This run uses the IHP SG13G2 PDK with a modified .lib file. The gates' delay, capacitance and power values were changed, so the results differ from those of the original IHP SG13G2. The other PDK files (.lef, .gds, wire RC) are unchanged.

<file path="src/rtl/hack_pkg.sv">
// Shared definitions for the Hack boot loader: state encoding and word/address widths.
package hack_pkg;

  localparam int unsigned HACK_WORD_W     = 16;
  localparam int unsigned HACK_ROM_ADDR_W = 15;

  typedef enum logic [2:0] {
    StLenHi,
    StLenLo,
    StDataHi,
    StDataLo,
    StCsum,
    StFlush,
    StRun,
    StError
  } loader_state_e;

endpackage

</file>
<file path="src/rtl/hack_rom_loader.sv">
// Length-prefixed byte-stream loader for the Hack instruction ROM; holds the CPU in reset
// until the image is written. Optional XOR checksum byte: define HACK_LOADER_CHECKSUM_EN.
module hack_rom_loader
  import hack_pkg::*;
#(
  parameter int unsigned ADDR_W = HACK_ROM_ADDR_W
) (
  input  logic                   clk,
  input  logic                   reset,
  input  logic                   load_req,
  input  logic [7:0]             rx_data,
  input  logic                   rx_valid,
  output logic                   rx_ready,
  output logic                   rom_we,
  output logic [ADDR_W-1:0]      rom_addr,
  output logic [HACK_WORD_W-1:0] rom_wdata,
  output logic                   cpu_reset,
  output logic                   done,
  output logic                   error
);

`ifdef HACK_LOADER_CHECKSUM_EN
  localparam loader_state_e AfterData = StCsum;
`else
  localparam loader_state_e AfterData = StFlush;
`endif

  loader_state_e              state_q;
  logic [7:0]                 hi_q;
  logic [ADDR_W:0]            len_q;
  logic [ADDR_W:0]            idx_q;
  logic [ADDR_W:0]            idx_inc;
  logic                       rom_we_q;
  logic [ADDR_W-1:0]          rom_addr_q;
  logic [HACK_WORD_W-1:0]     rom_wdata_q;
  logic                       cpu_reset_q;
  logic [31:0]                len_word;
  logic                       xfer;
  logic                       last_word;
  logic                       len_too_big;
`ifdef HACK_LOADER_CHECKSUM_EN
  logic [7:0]                 csum_q;
`endif

  always_comb begin
    rx_ready = 1'b0;
    case (state_q)
      StLenHi, StLenLo, StDataHi, StDataLo: rx_ready = 1'b1;
`ifdef HACK_LOADER_CHECKSUM_EN
      StCsum:                               rx_ready = 1'b1;
`endif
      default:                              rx_ready = 1'b0;
    endcase
  end

  assign xfer        = rx_valid && rx_ready;
  assign len_word    = {16'h0000, hi_q, rx_data};
  // Index is one bit wider than the address so that a full 2^ADDR_W image is legal.
  assign len_too_big = len_word > (32'd1 << ADDR_W);
  assign idx_inc     = idx_q + {{ADDR_W{1'b0}}, 1'b1};
  assign last_word   = (idx_inc == len_q);

  always_ff @(posedge clk or negedge reset) begin
    if (!reset) begin
      state_q     <= StLenHi;
      hi_q        <= 8'h00;
      len_q       <= '0;
      idx_q       <= '0;
      rom_we_q    <= 1'b0;
      rom_addr_q  <= '0;
      rom_wdata_q <= '0;
      cpu_reset_q <= 1'b1;
`ifdef HACK_LOADER_CHECKSUM_EN
      csum_q      <= 8'h00;
`endif
    end else if (load_req) begin
      state_q     <= StLenHi;
      idx_q       <= '0;
      rom_we_q    <= 1'b0;
      cpu_reset_q <= 1'b1;
`ifdef HACK_LOADER_CHECKSUM_EN
      csum_q      <= 8'h00;
`endif
    end else begin
      rom_we_q    <= 1'b0;
      // Lags the state by one edge so the last ROM write retires before the CPU starts.
      cpu_reset_q <= (state_q != StRun);
      case (state_q)
        StLenHi: begin
          if (xfer) begin
            hi_q    <= rx_data;
            state_q <= StLenLo;
          end
        end
        StLenLo: begin
          if (xfer) begin
            len_q <= len_word[ADDR_W:0];
            idx_q <= '0;
            if (len_too_big)             state_q <= StError;
            else if (len_word == 32'd0)  state_q <= AfterData;
            else                         state_q <= StDataHi;
          end
        end
        StDataHi: begin
          if (xfer) begin
            hi_q    <= rx_data;
            state_q <= StDataLo;
`ifdef HACK_LOADER_CHECKSUM_EN
            csum_q  <= csum_q ^ rx_data;
`endif
          end
        end
        StDataLo: begin
          if (xfer) begin
            rom_we_q    <= 1'b1;
            rom_addr_q  <= idx_q[ADDR_W-1:0];
            rom_wdata_q <= {hi_q, rx_data};
`ifdef HACK_LOADER_CHECKSUM_EN
            csum_q      <= csum_q ^ rx_data;
`endif
            if (last_word) begin
              state_q <= AfterData;
            end else begin
              idx_q   <= idx_inc;
              state_q <= StDataHi;
            end
          end
        end
`ifdef HACK_LOADER_CHECKSUM_EN
        StCsum: begin
          if (xfer) state_q <= (rx_data == csum_q) ? StFlush : StError;
        end
`endif
        StFlush: state_q <= StRun;
        default: ;
      endcase
    end
  end

  assign rom_we    = rom_we_q;
  assign rom_addr  = rom_addr_q;
  assign rom_wdata = rom_wdata_q;
  assign cpu_reset = cpu_reset_q;
  assign done      = (state_q == StRun);
  assign error     = (state_q == StError);

endmodule

</file>
<file path="config.mk">
export PLATFORM = ihp-sg13g2
export DESIGN_NAME = hack_rom_loader
export DESIGN_NICKNAME = d
export VERILOG_FILES = /design/src/rtl/hack_pkg.sv /design/src/rtl/hack_rom_loader.sv
export SDC_FILE = /design/constraint.sdc
export NUM_CORES = 1
export LEC_CHECK = 0
export ABC_AREA = 1
export BUFFER_PORTS_ARGS = -buffer_cell sg13g2_buf_2
export CORE_MARGIN = 25
export CORE_UTILIZATION = 45
export CTS_BUF_LIST = sg13g2_buf_4
export CTS_CLUSTER_SIZE = 7
export DETAILED_ROUTE_END_ITERATION = 7
export LIB_FILES = /design/modified/sg13g2_stdcell_typ_1p20V_25C.lib
export PLACE_DENSITY = 0.66
export SYNTH_ARGS = -nofsm -noshare
export SYNTH_HDL_FRONTEND = slang
export SYNTH_SLANG_ARGS = --single-unit
</file>
<file path="constraint.sdc">
create_clock -name clk -period 1.6 [get_ports clk]
set_clock_uncertainty 0.1 [all_clocks]
set_input_delay 0.16 -clock clk [delete_from_list [all_inputs] [get_ports clk]]
set_output_delay 0.16 -clock clk [all_outputs]
set_load 0.005 [all_outputs]
</file>
<file path="ihp-sg13g2_excerpts/config.mk">
# From ihp-sg13g2/config.mk (excerpt)
# The design's config.mk overrides what is set with ?=.
export DONT_USE_CELLS += \
sg13g2_lgcp_1 \
sg13g2_sighold \
sg13g2_slgcp_1 \
sg13g2_dfrbp_2
export MIN_ROUTING_LAYER    ?= Metal2
export MAX_ROUTING_LAYER    ?= Metal5
</file>
<file path="ihp-sg13g2_excerpts/tech.lef">
# From ihp-sg13g2/lef/sg13g2_tech.lef (excerpt)
LAYER Metal1
  TYPE ROUTING ;
  DIRECTION HORIZONTAL ;
  PITCH 0.42 ;
  WIDTH 0.16 ;
END Metal1
LAYER Metal2
  TYPE ROUTING ;
  DIRECTION VERTICAL ;
  PITCH 0.48 ;
  WIDTH 0.20 ;
END Metal2
LAYER Metal3
  TYPE ROUTING ;
  DIRECTION HORIZONTAL ;
  PITCH 0.42 ;
  WIDTH 0.20 ;
END Metal3
LAYER Metal4
  TYPE ROUTING ;
  DIRECTION VERTICAL ;
  PITCH 0.48 ;
  WIDTH 0.20 ;
END Metal4
LAYER Metal5
  TYPE ROUTING ;
  DIRECTION HORIZONTAL ;
  PITCH 0.42 ;
  WIDTH 0.20 ;
END Metal5
# From ihp-sg13g2/lef/sg13g2_stdcell.lef (excerpt)
SITE CoreSite
  CLASS CORE ;
  SIZE 0.48 BY 3.78 ;
END CoreSite
</file>
<file path="ihp-sg13g2_excerpts/setRC.tcl">
# From ihp-sg13g2/setRC.tcl (excerpt)
# Resistance in kohm and capacitance in pF, per um of wire. Final timing uses extracted values instead.
set_layer_rc -layer Metal2 -resistance 2.53519E-03 -capacitance 1.69121E-04
set_layer_rc -layer Metal3 -resistance 1.54329E-03 -capacitance 1.82832E-04
set_layer_rc -layer Metal4 -resistance 6.31424E-04 -capacitance 1.66454E-04
set_layer_rc -layer Metal5 -resistance 6.84051E-04 -capacitance 8.57431E-05
set_wire_rc -signal -resistance 2.07259E-03 -capacitance 1.73072E-04
set_wire_rc -clock -resistance 2.48603E-03 -capacitance 1.44812E-04
</file>
<file path="ihp-sg13g2_excerpts/modified/cells.lib">
/* modified .lib (not the original values) */
/* Excerpt of the modified library that the flow read. It holds, for a selection of cell families,
   the type with the most total area after synthesis. Some cells of the worst setup path after
   synthesis are included. Some of that path's arcs have their delay table, with only the index
   points near the path's slews and loads. The other tables are samples, cut to their first index
   points. Everything else is left out. */
/* /design/modified/sg13g2_stdcell_typ_1p20V_25C.lib (modified) */
library (sg13g2_stdcell_typ_1p20V_25C) {
  delay_model : table_lookup;
  capacitive_load_unit (1,pf);
  leakage_power_unit : "1pW";
  time_unit : "1ns";
  voltage_unit : "1V";
  nom_voltage : 1.2;
  power_lut_template (POWER_7x7ds1) {
    variable_1 : input_transition_time;
    variable_2 : total_output_net_capacitance;
  }
  lu_table_template (TIMING_DELAY_7x7ds1) {
    variable_1 : input_net_transition;
    variable_2 : total_output_net_capacitance;
  }
  power_lut_template (passive_POWER_7x1ds1) {
    variable_1 : input_transition_time;
  }
  cell (sg13g2_a21oi_1) {
    area : 9.072;
    cell_leakage_power : 145.386;
    pin (Y) {
      direction : "output";
      function : "!((A1*A2)+B1)";
      max_capacitance : 0.3;
      timing () {
        related_pin : "A1";
        timing_sense : negative_unate;
        timing_type : combinational;
        cell_rise (TIMING_DELAY_7x7ds1) {
          index_1 ("0.0186, 0.0966, 0.174");
          index_2 ("0.001, 0.0234");
          values ( \
            "0.0384664, 0.146536", \
            "0.0595712, 0.173153", \
            "0.071124, 0.195531" \
          );
        }
      }
      internal_power () {
        related_pin : "B1";
        rise_power (POWER_7x7ds1) {
          index_1 ("0.0186, 0.0966");
          index_2 ("0.001, 0.0234, 0.039");
          values ( \
            "0.00174178, 0.0020893, 0.00205724", \
            "0.00169561, 0.00189601, 0.00193331" \
          );
        }
      }
    }
    pin (A1) {
      direction : "input";
      capacitance : 0.00346601;
    }
    pin (A2) {
      direction : "input";
      capacitance : 0.00350691;
    }
    pin (B1) {
      direction : "input";
      capacitance : 0.00331003;
    }
  }
  cell (sg13g2_and2_1) {
    area : 9.072;
    cell_leakage_power : 137.61;
    pin (X) {
      direction : "output";
      function : "(A*B)";
      max_capacitance : 0.3;
      timing () {
        related_pin : "A";
        timing_sense : positive_unate;
        timing_type : combinational;
        cell_rise (TIMING_DELAY_7x7ds1) {
          index_1 ("0.0186, 0.0966");
          index_2 ("0.001, 0.0234");
          values ( \
            "0.0404415, 0.0824", \
            "0.0600772, 0.102629" \
          );
        }
      }
    }
    pin (A) {
      direction : "input";
      capacitance : 0.00216118;
    }
    pin (B) {
      direction : "input";
      capacitance : 0.0021557;
    }
  }
  cell (sg13g2_buf_1) {
    area : 7.2576;
    cell_leakage_power : 123.555;
    pin (X) {
      direction : "output";
      function : "A";
      max_capacitance : 0.3;
    }
    pin (A) {
      direction : "input";
      capacitance : 0.00244446;
    }
  }
  cell (sg13g2_buf_4) {
    area : 14.5152;
    pin (X) {
      direction : "output";
      function : "A";
      max_capacitance : 1.2;
      timing () {
        related_pin : "A";
        timing_sense : positive_unate;
        timing_type : combinational;
        cell_rise (TIMING_DELAY_7x7ds1) {
          index_1 ("0.0186, 0.0966");
          index_2 ("0.001, 0.0936");
          values ( \
            "0.0751145, 0.15526", \
            "0.119316, 0.200715" \
          );
        }
      }
    }
    pin (A) {
      direction : "input";
      capacitance : 0.00399832;
    }
  }
  cell (sg13g2_dfrbpq_1) {
    area : 48.9888;
    cell_leakage_power : 852.562;
    pin (Q) {
      direction : "output";
      function : "IQ";
      max_capacitance : 0.3;
      timing () {
        related_pin : "CLK";
        timing_sense : non_unate;
        timing_type : rising_edge;
        cell_rise (TIMING_DELAY_7x7ds1) {
          index_1 ("0.0186, 0.0966");
          index_2 ("0.001, 0.0234");
          values ( \
            "0.115671, 0.163951", \
            "0.143473, 0.192179" \
          );
        }
      }
    }
    pin (CLK) {
      direction : "input";
      capacitance : 0.00307434;
      internal_power () {
        rise_power (passive_POWER_7x1ds1) {
          index_1 ("0.0186, 0.0966, 0.174");
          values ( \
            "0.00596527, 0.00575667, 0.00577093" \
          );
        }
      }
    }
    pin (D) {
      direction : "input";
      capacitance : 0.00157578;
    }
    pin (RESET_B) {
      direction : "input";
      capacitance : 0.00564619;
    }
    ff (IQ,IQN) {
      clear : "RESET_B'";
      clocked_on : "CLK";
      next_state : "D";
    }
  }
  cell (sg13g2_inv_1) {
    area : 5.4432;
    cell_leakage_power : 117.186;
    pin (Y) {
      direction : "output";
      function : "!(A)";
      max_capacitance : 0.3;
      timing () {
        related_pin : "A";
        timing_sense : negative_unate;
        timing_type : combinational;
        cell_fall (TIMING_DELAY_7x7ds1) {
          index_1 ("0.0186, 0.0966, 0.174");
          index_2 ("0.001, 0.0234");
          values ( \
            "0.0155094, 0.0562756", \
            "0.0309537, 0.091923", \
            "0.0393173, 0.118478" \
          );
        }
      }
    }
    pin (A) {
      direction : "input";
      capacitance : 0.00249468;
    }
  }
  cell (sg13g2_mux2_1) {
    area : 18.144;
    cell_leakage_power : 256.193;
    pin (X) {
      direction : "output";
      function : "(!S*A0)+(S*A1)";
      max_capacitance : 0.3;
      timing () {
        related_pin : "A0";
        timing_sense : positive_unate;
        timing_type : combinational;
        cell_rise (TIMING_DELAY_7x7ds1) {
          index_1 ("0.0186, 0.0966");
          index_2 ("0.001, 0.0234, 0.039");
          values ( \
            "0.0769849, 0.1458, 0.189055", \
            "0.111591, 0.18073, 0.22408" \
          );
        }
      }
    }
    pin (A0) {
      direction : "input";
      capacitance : 0.00230786;
    }
    pin (A1) {
      direction : "input";
      capacitance : 0.00239423;
    }
    pin (S) {
      direction : "input";
      capacitance : 0.00419176;
    }
  }
  cell (sg13g2_nand2_1) {
    area : 7.2576;
    cell_leakage_power : 112.119;
    pin (Y) {
      direction : "output";
      function : "!(A*B)";
      max_capacitance : 0.3;
    }
    pin (A) {
      direction : "input";
      capacitance : 0.00225103;
    }
    pin (B) {
      direction : "input";
      capacitance : 0.00232293;
    }
  }
  cell (sg13g2_nand2_2) {
    area : 10.8864;
    pin (Y) {
      direction : "output";
      function : "!(A*B)";
      max_capacitance : 0.6;
      timing () {
        related_pin : "B";
        timing_sense : negative_unate;
        timing_type : combinational;
        cell_fall (TIMING_DELAY_7x7ds1) {
          index_1 ("0.0186, 0.0966");
          index_2 ("0.001, 0.0468");
          values ( \
            "0.031192, 0.123862", \
            "0.0533406, 0.158242" \
          );
        }
      }
    }
    pin (A) {
      direction : "input";
      capacitance : 0.00436146;
    }
    pin (B) {
      direction : "input";
      capacitance : 0.00445624;
    }
  }
  cell (sg13g2_nor2_1) {
    area : 7.2576;
    cell_leakage_power : 98.679;
    pin (Y) {
      direction : "output";
      function : "!(A+B)";
      max_capacitance : 0.3;
      internal_power () {
        related_pin : "B";
        rise_power (POWER_7x7ds1) {
          index_1 ("0.0186, 0.0966, 0.174");
          index_2 ("0.001, 0.0234");
          values ( \
            "0.00167468, 0.00198792", \
            "0.00161214, 0.00179802", \
            "0.00172767, 0.00178143" \
          );
        }
      }
    }
    pin (A) {
      direction : "input";
      capacitance : 0.00270621;
    }
    pin (B) {
      direction : "input";
      capacitance : 0.00259796;
    }
  }
  cell (sg13g2_nor3_1) {
    area : 9.072;
    pin (Y) {
      direction : "output";
      function : "!(A+B+C)";
      max_capacitance : 0.3;
      timing () {
        related_pin : "C";
        timing_sense : negative_unate;
        timing_type : combinational;
        cell_fall (TIMING_DELAY_7x7ds1) {
          index_1 ("0.0186, 0.0966");
          index_2 ("0.001, 0.0234");
          values ( \
            "0.0155117, 0.0476495", \
            "0.0308252, 0.0776379" \
          );
        }
      }
    }
    pin (A) {
      direction : "input";
      capacitance : 0.00267977;
    }
    pin (B) {
      direction : "input";
      capacitance : 0.00268981;
    }
    pin (C) {
      direction : "input";
      capacitance : 0.0025799;
    }
  }
  cell (sg13g2_nor3_2) {
    area : 16.3296;
    pin (Y) {
      direction : "output";
      function : "!(A+B+C)";
      max_capacitance : 0.6;
      timing () {
        related_pin : "B";
        timing_sense : negative_unate;
        timing_type : combinational;
        cell_rise (TIMING_DELAY_7x7ds1) {
          index_1 ("0.0186, 0.0966, 0.174");
          index_2 ("0.001, 0.0468");
          values ( \
            "0.0420534, 0.175107", \
            "0.0580083, 0.194017", \
            "0.0674732, 0.211039" \
          );
        }
      }
    }
    pin (A) {
      direction : "input";
      capacitance : 0.00512612;
    }
    pin (B) {
      direction : "input";
      capacitance : 0.0051191;
    }
    pin (C) {
      direction : "input";
      capacitance : 0.00495895;
    }
  }
  cell (sg13g2_o21ai_1) {
    area : 9.072;
    cell_leakage_power : 253.28;
    pin (Y) {
      direction : "output";
      function : "!((A1+A2)*B1)";
      max_capacitance : 0.3;
      timing () {
        related_pin : "A1";
        timing_sense : negative_unate;
        timing_type : combinational;
        cell_rise (TIMING_DELAY_7x7ds1) {
          index_1 ("0.0186, 0.0966, 0.174");
          index_2 ("0.001, 0.0234, 0.039");
          values ( \
            "0.0454522, 0.152066, 0.225069", \
            "0.0648368, 0.174102, 0.247297", \
            "0.0774411, 0.19296, 0.266423" \
          );
        }
      }
    }
    pin (A1) {
      direction : "input";
      capacitance : 0.00249495;
    }
    pin (A2) {
      direction : "input";
      capacitance : 0.00247204;
    }
    pin (B1) {
      direction : "input";
      capacitance : 0.00237513;
    }
  }
  cell (sg13g2_xnor2_1) {
    area : 14.5152;
    cell_leakage_power : 206.453;
    pin (Y) {
      direction : "output";
      function : "!(A^B)";
      max_capacitance : 0.3;
      timing () {
        related_pin : "A";
        timing_sense : non_unate;
        timing_type : combinational;
        cell_rise (TIMING_DELAY_7x7ds1) {
          index_1 ("0.0186, 0.0966, 0.174");
          index_2 ("0.001, 0.0234");
          values ( \
            "0.0495005, 0.169638", \
            "0.0745634, 0.198911", \
            "0.090133, 0.224194" \
          );
        }
      }
    }
    pin (A) {
      direction : "input";
      capacitance : 0.00517205;
    }
    pin (B) {
      direction : "input";
      capacitance : 0.00468125;
    }
  }
}
</file>
Results with the modified .lib:
# [Yosys cells after proc, flatten, opt, wreduce, memory -nomap -nowiden]
# Index checks and enable logic that the tools add are counted.
[totals] regBits=76 latchBits=0 mem_bits_rw=0 rom_bits=0 input_bits=12 output_inout_bits=36 word_cells=55 mem_count=0
[classes] n_addsub=1 multipliers=0 div=0 magnitude_cmp=1 eq_ne=13 shift=0 n_mux=19 bitwise=1 reduce_logical=12
[op_table] operator="16-bit two-way mux" n=4
[op_table] operator="32-bit logical NOT" n=1
[op_table] operator="16-bit case mux with 2 select lines" n=1
[op_table] operator="3-bit two-way mux" n=8
[op_table] operator="3-bit inequality test (second input constant)" n=6
[op_table] operator="16-bit by 1-bit adder with 16-bit output (second input constant)" n=1
[op_table] operator="16-bit == test" n=1
[op_table] operator="16-bit > comparator (second input constant)" n=1
[op_table] operator="3-bit case mux with 5 select lines" n=1
[op_table] operator="3-bit == test (second input constant)" n=3
[op_table] operator="3-bit AND reduction" n=3
[op_table] operator="3-bit by 2-bit == test with 1-bit output (second input constant)" n=2
[op_table] operator="6-bit nonzero test" n=1
[op_table] operator="1-bit two-way mux" n=5
[op_table] operator="5-bit AND reduction" n=1
[op_table] operator="4-bit AND reduction" n=1
[op_table] operator="4-bit OR reduction" n=1
[op_table] operator="3-bit by 1-bit == test with 1-bit output (second input constant)" n=1
[op_table] operator="3-bit logical NOT" n=1
[op_table] operator="3-bit nonzero test" n=1
[op_table] operator="2-bit OR reduction" n=1
[op_table] operator="1-bit logical AND" n=1
[op_table] operator="1-bit inverter" n=1

# [Longest topological paths before layout]
[depth] ltp_word=7 depth_mapped=23 mapped_depth_nobuf=22

# [Worst setup path before layout]
# No wires, ideal clock.
[synth_path] kind="reg-to-reg" start="register idx_q[0]" end="register idx_q[10]" setup_time_ns=0.086 arrival_time_ns=1.192 t_required_ns=1.414 slack_ns=0.222 path_stages_with_launch=18 path_buffers=1 period_less_slack_ns=1.378 cell_sequence="dfrbpq_1 nand2_2 nor4_2 nand3_1 nor4_2 nand3_1 nor3_2 inv_1 nor3_2 nor2_1 nor2_1 nor2_1 nor3_2 nor2b_2 nor2b_2 buf_4 nor3_1 nor2_1"
[synth_between] elab_chain_cells=5 elab_cells_between_ends=8 cone_classes="1 x add/sub; 2 x eq/ne; 4 x mux; 1 x reduce/logical"
[synth_rtl] element="start: declaration" line_no="hack_rom_loader.sv:31" text="logic [ADDR_W:0] idx_q;"
[synth_rtl] element="start signal: assignment" line_no="hack_rom_loader.sv:124" text="idx_q <= idx_inc;"
[synth_rtl] element="16-bit by 1-bit adder with 16-bit output (*)" line_no="hack_rom_loader.sv:60" text="assign idx_inc = idx_q + {{ADDR_W{1'b0}}, 1'b1};"
[synth_rtl] element="branches (longest 4 deep; another with 16-bit == test)"
# Mark *: on every way between the ends. The select of a mux whose other input is x is not followed.
# A chain may end at the register's enable or synchronous reset.

# [Worst setup path in the final report]
[layout_path] start="register idx_q[1]" end="register idx_q[13]"
# The elaborated chain is that of the path after synthesis.

# [The excerpt's cells in the synthesized netlist]
[synth_cells_by_type] cell_type="dfrbpq_1" n=76 total_area_um2=3723.1
[synth_cells_by_type] cell_type="nor2_1" n=133 total_area_um2=965.3
[synth_cells_by_type] cell_type="a21oi_1" n=42 total_area_um2=381.0
[synth_cells_by_type] cell_type="nor3_1" n=39 total_area_um2=353.8
[synth_cells_by_type] cell_type="inv_1" n=55 total_area_um2=299.4
[synth_cells_by_type] cell_type="nand2_1" n=25 total_area_um2=181.4
[synth_cells_by_type] cell_type="o21ai_1" n=19 total_area_um2=172.4
[synth_cells_by_type] cell_type="buf_1" n=13 total_area_um2=94.3
[synth_cells_by_type] cell_type="nor3_2" n=3 total_area_um2=49.0
[synth_cells_by_type] cell_type="xnor2_1" n=3 total_area_um2=43.5
[synth_cells_by_type] cell_type="mux2_1" n=2 total_area_um2=36.3
[synth_cells_by_type] cell_type="buf_4" n=2 total_area_um2=29.0
[synth_cells_by_type] cell_type="and2_1" n=3 total_area_um2=27.2
[synth_cells_by_type] cell_type="nand2_2" n=1 total_area_um2=10.9
[synth_cells_by_type] cell_type="other types (9)" n=49 total_area_um2=533.4
[synth_cells_by_type] cell_type="total" n=465 total_area_um2=6900.2

# [Slew, load and delay along the worst setup path after synthesis]
# No wires, ideal clock.
[synth_launch] kind="reg-to-reg" launch_clock_arrival_ns=0.0000
[synth_path_arcs] cell_type="dfrbpq_1" arc="CLK -> Q" edges="rise -> rise" input_transition_ns=0.0000 load_pF=0.0179 arc_delay_ns=0.1453
[synth_path_arcs] cell_type="nand2_2" arc="B -> Y" edges="rise -> fall" input_transition_ns=0.0606 load_pF=0.0098 arc_delay_ns=0.0622
[synth_path_arcs] cell_type="nor4_2" arc="D -> Y" edges="fall -> rise" input_transition_ns=0.0418 load_pF=0.0099 arc_delay_ns=0.0803
[synth_path_arcs] cell_type="nand3_1" arc="A -> Y" edges="rise -> fall" input_transition_ns=0.0945 load_pF=0.0073 arc_delay_ns=0.1024
[synth_path_arcs] cell_type="nor4_2" arc="D -> Y" edges="fall -> rise" input_transition_ns=0.0879 load_pF=0.0129 arc_delay_ns=0.1016
[synth_path_arcs] cell_type="nand3_1" arc="A -> Y" edges="rise -> fall" input_transition_ns=0.1127 load_pF=0.0096 arc_delay_ns=0.1216
[synth_path_arcs] cell_type="nor3_2" arc="C -> Y" edges="fall -> rise" input_transition_ns=0.1062 load_pF=0.0105 arc_delay_ns=0.0754
[synth_path_arcs] cell_type="inv_1" arc="A -> Y" edges="rise -> fall" input_transition_ns=0.0735 load_pF=0.0048 arc_delay_ns=0.0357
[synth_path_arcs] cell_type="nor3_2" arc="C -> Y" edges="fall -> rise" input_transition_ns=0.0247 load_pF=0.0080 arc_delay_ns=0.0518
[synth_path_arcs] cell_type="nor2_1" arc="B -> Y" edges="rise -> fall" input_transition_ns=0.0565 load_pF=0.0025 arc_delay_ns=0.0238
[synth_path_arcs] cell_type="nor2_1" arc="B -> Y" edges="fall -> rise" input_transition_ns=0.0171 load_pF=0.0027 arc_delay_ns=0.0291
[synth_path_arcs] cell_type="nor2_1" arc="B -> Y" edges="rise -> fall" input_transition_ns=0.0264 load_pF=0.0051 arc_delay_ns=0.0221
[synth_path_arcs] cell_type="nor3_2" arc="B -> Y" edges="fall -> rise" input_transition_ns=0.0210 load_pF=0.0074 arc_delay_ns=0.0610
[synth_path_arcs] cell_type="nor2b_2" arc="A -> Y" edges="rise -> fall" input_transition_ns=0.0554 load_pF=0.0074 arc_delay_ns=0.0252
[synth_path_arcs] cell_type="nor2b_2" arc="A -> Y" edges="fall -> rise" input_transition_ns=0.0192 load_pF=0.0252 arc_delay_ns=0.0670
[synth_path_arcs] cell_type="buf_4" arc="A -> X" edges="rise -> rise" input_transition_ns=0.0785 load_pF=0.0265 arc_delay_ns=0.1314
[synth_path_arcs] cell_type="nor3_1" arc="C -> Y" edges="rise -> fall" input_transition_ns=0.0481 load_pF=0.0027 arc_delay_ns=0.0242
[synth_path_arcs] cell_type="nor2_1" arc="A -> Y" edges="fall -> rise" input_transition_ns=0.0289 load_pF=0.0016 arc_delay_ns=0.0315
[synth_capture] arrival_time_ns=1.1918 t_required_ns=1.4141 slack_ns=0.2223

Results with the modified .lib:
==> implementation parameters <==
Parameter                              Value

Status
  Result of the run ... complete, but fails checks
  Violations in the final reports ... fanout limit, setup timing

Synth
  Proportion of netlist area held by the largest area contributor ... 0.540
  Post-synthesis average cell area ... 14.8 um2
  Cell variety after synth ... 23
  Synthesis-stage register bit count ... 76
  Cell type with the highest aggregate area in the netlist ... sg13g2_dfrbpq_1
  Post-synth design cell area ... 6900 um2
  Instance count of the mapped netlist ... 465
  Biggest area contributors in the synthesized netlist ... sg13g2_dfrbpq_1 54%, sg13g2_nor2_1 14%, sg13g2_a21oi_1 5.5%, sg13g2_nor3_1 5.1%, sg13g2_inv_1 4.3%
  Synthesis warning total ... 1
  Synth Net Count ... approximately 480
  Portion of the post-synthesis area used by sequential elements ... 0.540

Floorplanning
  Die width ... 174 um
  # Taps ... 0
  Area of the core ... 14,900 um2
  Initial core utilization ... 0.462
  FP Rows ... 32
  Floorplan die area ... 30,200 um2
  Top-level port count ... 48
  DIE HEIGHT ... about 170 um

GRT
  Leftover overflow at the end of global routing ... 0
  Global-route wire length before repair ... 20,800 um
  Initial antenna violation count ... 0
  Via count of the first global-routing pass ... about 3,300
  Pin count of the biggest net entering global routing ... 17
  Overall global routing resource usage ... 0.0589

STA
  Transition at the pin with the smallest max-transition slack ... 0.260 ns
  Pins over their fanout limit ... 1
  Hold Slack ... 0.119 ns
  Final cycle utilization of the critical path ... 1.02
  Setup-violating endpoint count in the final report ... 12
  Min Tclk post-route ... 1.63 ns
  Least setup slack across all paths after layout ... -0.0332 ns
  Final Hold Vio Count ... 0
  Remaining max-slew budget at the tightest pin ... 0.896
  Max-slew violation count ... 0
  Timing-limited maximum frequency ... 0.612 GHz
  Setup repair after global routing missed its margin ... yes

Finish
  Layout Nets ... 594
  Multi-input gate area in the final layout ... between 2000 and 3000 um2
  Share of post-route cells with drive strength above 1 ... 0.176
  Total non-filler cell area in the finished layout ... 8140 um2
  Layout Area Growth over Synthesis ... 17.9%
  Number of diodes added for antenna fixing ... 0
  Filler instances ... approximately 860
  Area used by sequential logic in the layout ... 3730 um2

Clocking
  Num CTS Buffers ... 17
  Clk slew on worst S/H paths ... 0.05 ns
  Later-pin clock latency in the skew report ... 0.31 ns
  CTS sink cnt ... 76
  H-tree level count ... 4
  TritonCTS clock tree ... built
  Number of buffers on the longest clock path ... 2
  CTS Root Cell ... sg13g2_buf_4

Power and ir drop
  P_leak ... 534 nW
  Power density normalized to cell area ... 579 nW/um2
  Overall power of the completed layout ... roughly 4.7 mW
  Peak ir drop on the vdd network ... 9400 uV

Detailed routing
  Total vias in the final route ... 3,292
  First-pass iteration count of the detailed router ... 4
  DRC violations left ... 0
  Detailed-route vias per instance ... 5.64
  Wire length per cell after detailed routing ... 22.3 um
  Total routed wirelength ... around 13,000 um
  Violation count after the first detailed-routing iteration ... 172
  Post-route antenna net violation count ... 0

Setup path
  Worst r2r path cells ... 18
  Worst Path Required ... 1.72 ns
  CP Capture Type ... flip-flop
  Category of the worst setup path launch point ... flip-flop
  Arrival time of data at the critical path endpoint ... 1.75 ns
  Worst-path fanout max ... 7
  Critical path start-end classification ... reg2reg

Hold path
  Path category of the worst min-delay check ... reg2reg
  Number of cells on the worst hold path ... 2

Placement
  Half-perimeter wire length of the detailed placement result ... between 9000 and 10,000 um
  Post-place instance area ... between 7000 and 8000 um2
  Final estimated routing congestion in global placement ... 0.491
  Number of input and output port buffers inserted ... 47
  Worst slack, placed ... -0.0473 ns

Job
  Reported max-cap violation count ... 0
[what timing repair did]
action,4_1_cts,5_1_grt
resized for setup,3,12
setup buffers,3,11
endpoints found under the setup margin,16,16
pin swaps,3,13
endpoints found under the hold margin,30,0
gates cloned,0,0
hold buffers,11,0
[final cells by class]
| class | count | area share |
|---|---|---|
| Timing Repair Buffer | 113 | 0.129 |
| Multi-Input combinational cell | 318 | 0.342 |
| Inverter | 56 | 0.0377 |
| Clock buffer | 17 | 0.0303 |
| Sequential cell | 76 | 0.458 |
| Clock inverter | 4 | 0.00268 |
[per-layer routing]
metal,wire (um),vias up,GRT usage
Metal2,6690,1452,0.140
Metal5,0,-,0
Metal1,-,1785,-
Metal4,236,0,0
Metal3,6080,55,0.0998
[final timing paths]
kind | from | slack, ns | to
max | idx_q[1] | -0.03 | idx_q[13]
min | rom_addr[12] | 0.12 | rom_addr[12]
max reg2reg | idx_q[1] | -0.03 | idx_q[13]
min reg2reg | rom_addr[12] | 0.12 | rom_addr[12]
max in group asynchronous | reset | 0.56 | len_q[5]
min in group asynchronous | reset | 0.39 | rom_wdata[8]
[Yosys cell counts (all sizes together)]
| cell type | number |
|---|---|
| nor3 | 42 |
| inv | 56 |
| nand4 | 1 |
| xnor2 | 3 |
| and3 | 1 |
| xor2 | 1 |
| mux2 | 2 |
| nand3 | 2 |
| and2 | 3 |
| dfrbpq | 76 |
| nor2 | 133 |
| a21oi | 42 |
| o21ai | 19 |
| buf | 15 |
| nor2b | 35 |
| nor4 | 8 |
| nand2 | 26 |
[logic make-up after synthesis]
logic type,Yosys count,synth area share
AO/OA/AOI/OAI,61,0.0802
multiplexers,2,0.00526
XOR/XNOR,4,0.00841
AND/OR/NAND/NOR,251,0.304
buffers and inverters,71,0.0623
flip-flops,76,0.540
[report_power, final]
part,total (mW),switching [mW],internal (mW)
logic,1.68,0.997,0.680
clock network,0.726,0.460,0.265
registers,2.31,0.289,2.02
total,4.71,1.75,2.97
[state kept, by name, summed over array words and instances (netlist names)]
register,flops
cpu_reset,1
hi_q,8
idx_q,16
len_q,16
rom_addr,15
rom_wdata,16
rom_we,1
state_q,3
[layout by cell type, fill, tap and decap left out, drive strengths merged]
cell and count:
nor2 133, buf 119, dfrbpq 76, inv 60
a21oi 42, nor3 42, nor2b 35, nand2 26
o21ai 19, dlygate4sd3 11, nor4 8, and2 3
xnor2 3, nand3 2, mux2 2, and3 1
xor2 1, nand4 1
[per-stage QoR]
step	cells	utilization	TNS, ns
after floorplan	465	-	0
after global placement	538	0.505	-0.0691
after detailed placement	538	0.505	-0.431
after CTS	573	0.537	0
after global routing	584	0.545	-2.39
final	584	0.545	-0.234
[critical path, stage by stage (launching register included)]
cell             delay [ns]
sg13g2_dfrbpq_2        0.15
sg13g2_nand2_2         0.06
sg13g2_nor4_2          0.13
sg13g2_nand3_1         0.12
sg13g2_nor4_2          0.09
sg13g2_nand3_1         0.12
sg13g2_buf_1           0.11
sg13g2_nor4_2          0.12
sg13g2_nor2_2          0.05
sg13g2_nor2_1          0.04
sg13g2_nor2_1          0.02
sg13g2_nor2_2          0.04
sg13g2_nor3_2          0.03
sg13g2_nor2b_2         0.04
sg13g2_nor2b_2         0.04
sg13g2_nor2b_2         0.10
sg13g2_buf_2           0.12
sg13g2_nor2b_1         0.02
sg13g2_nor2_1          0.04
Note: power is estimated with default switching activity, not from simulation.
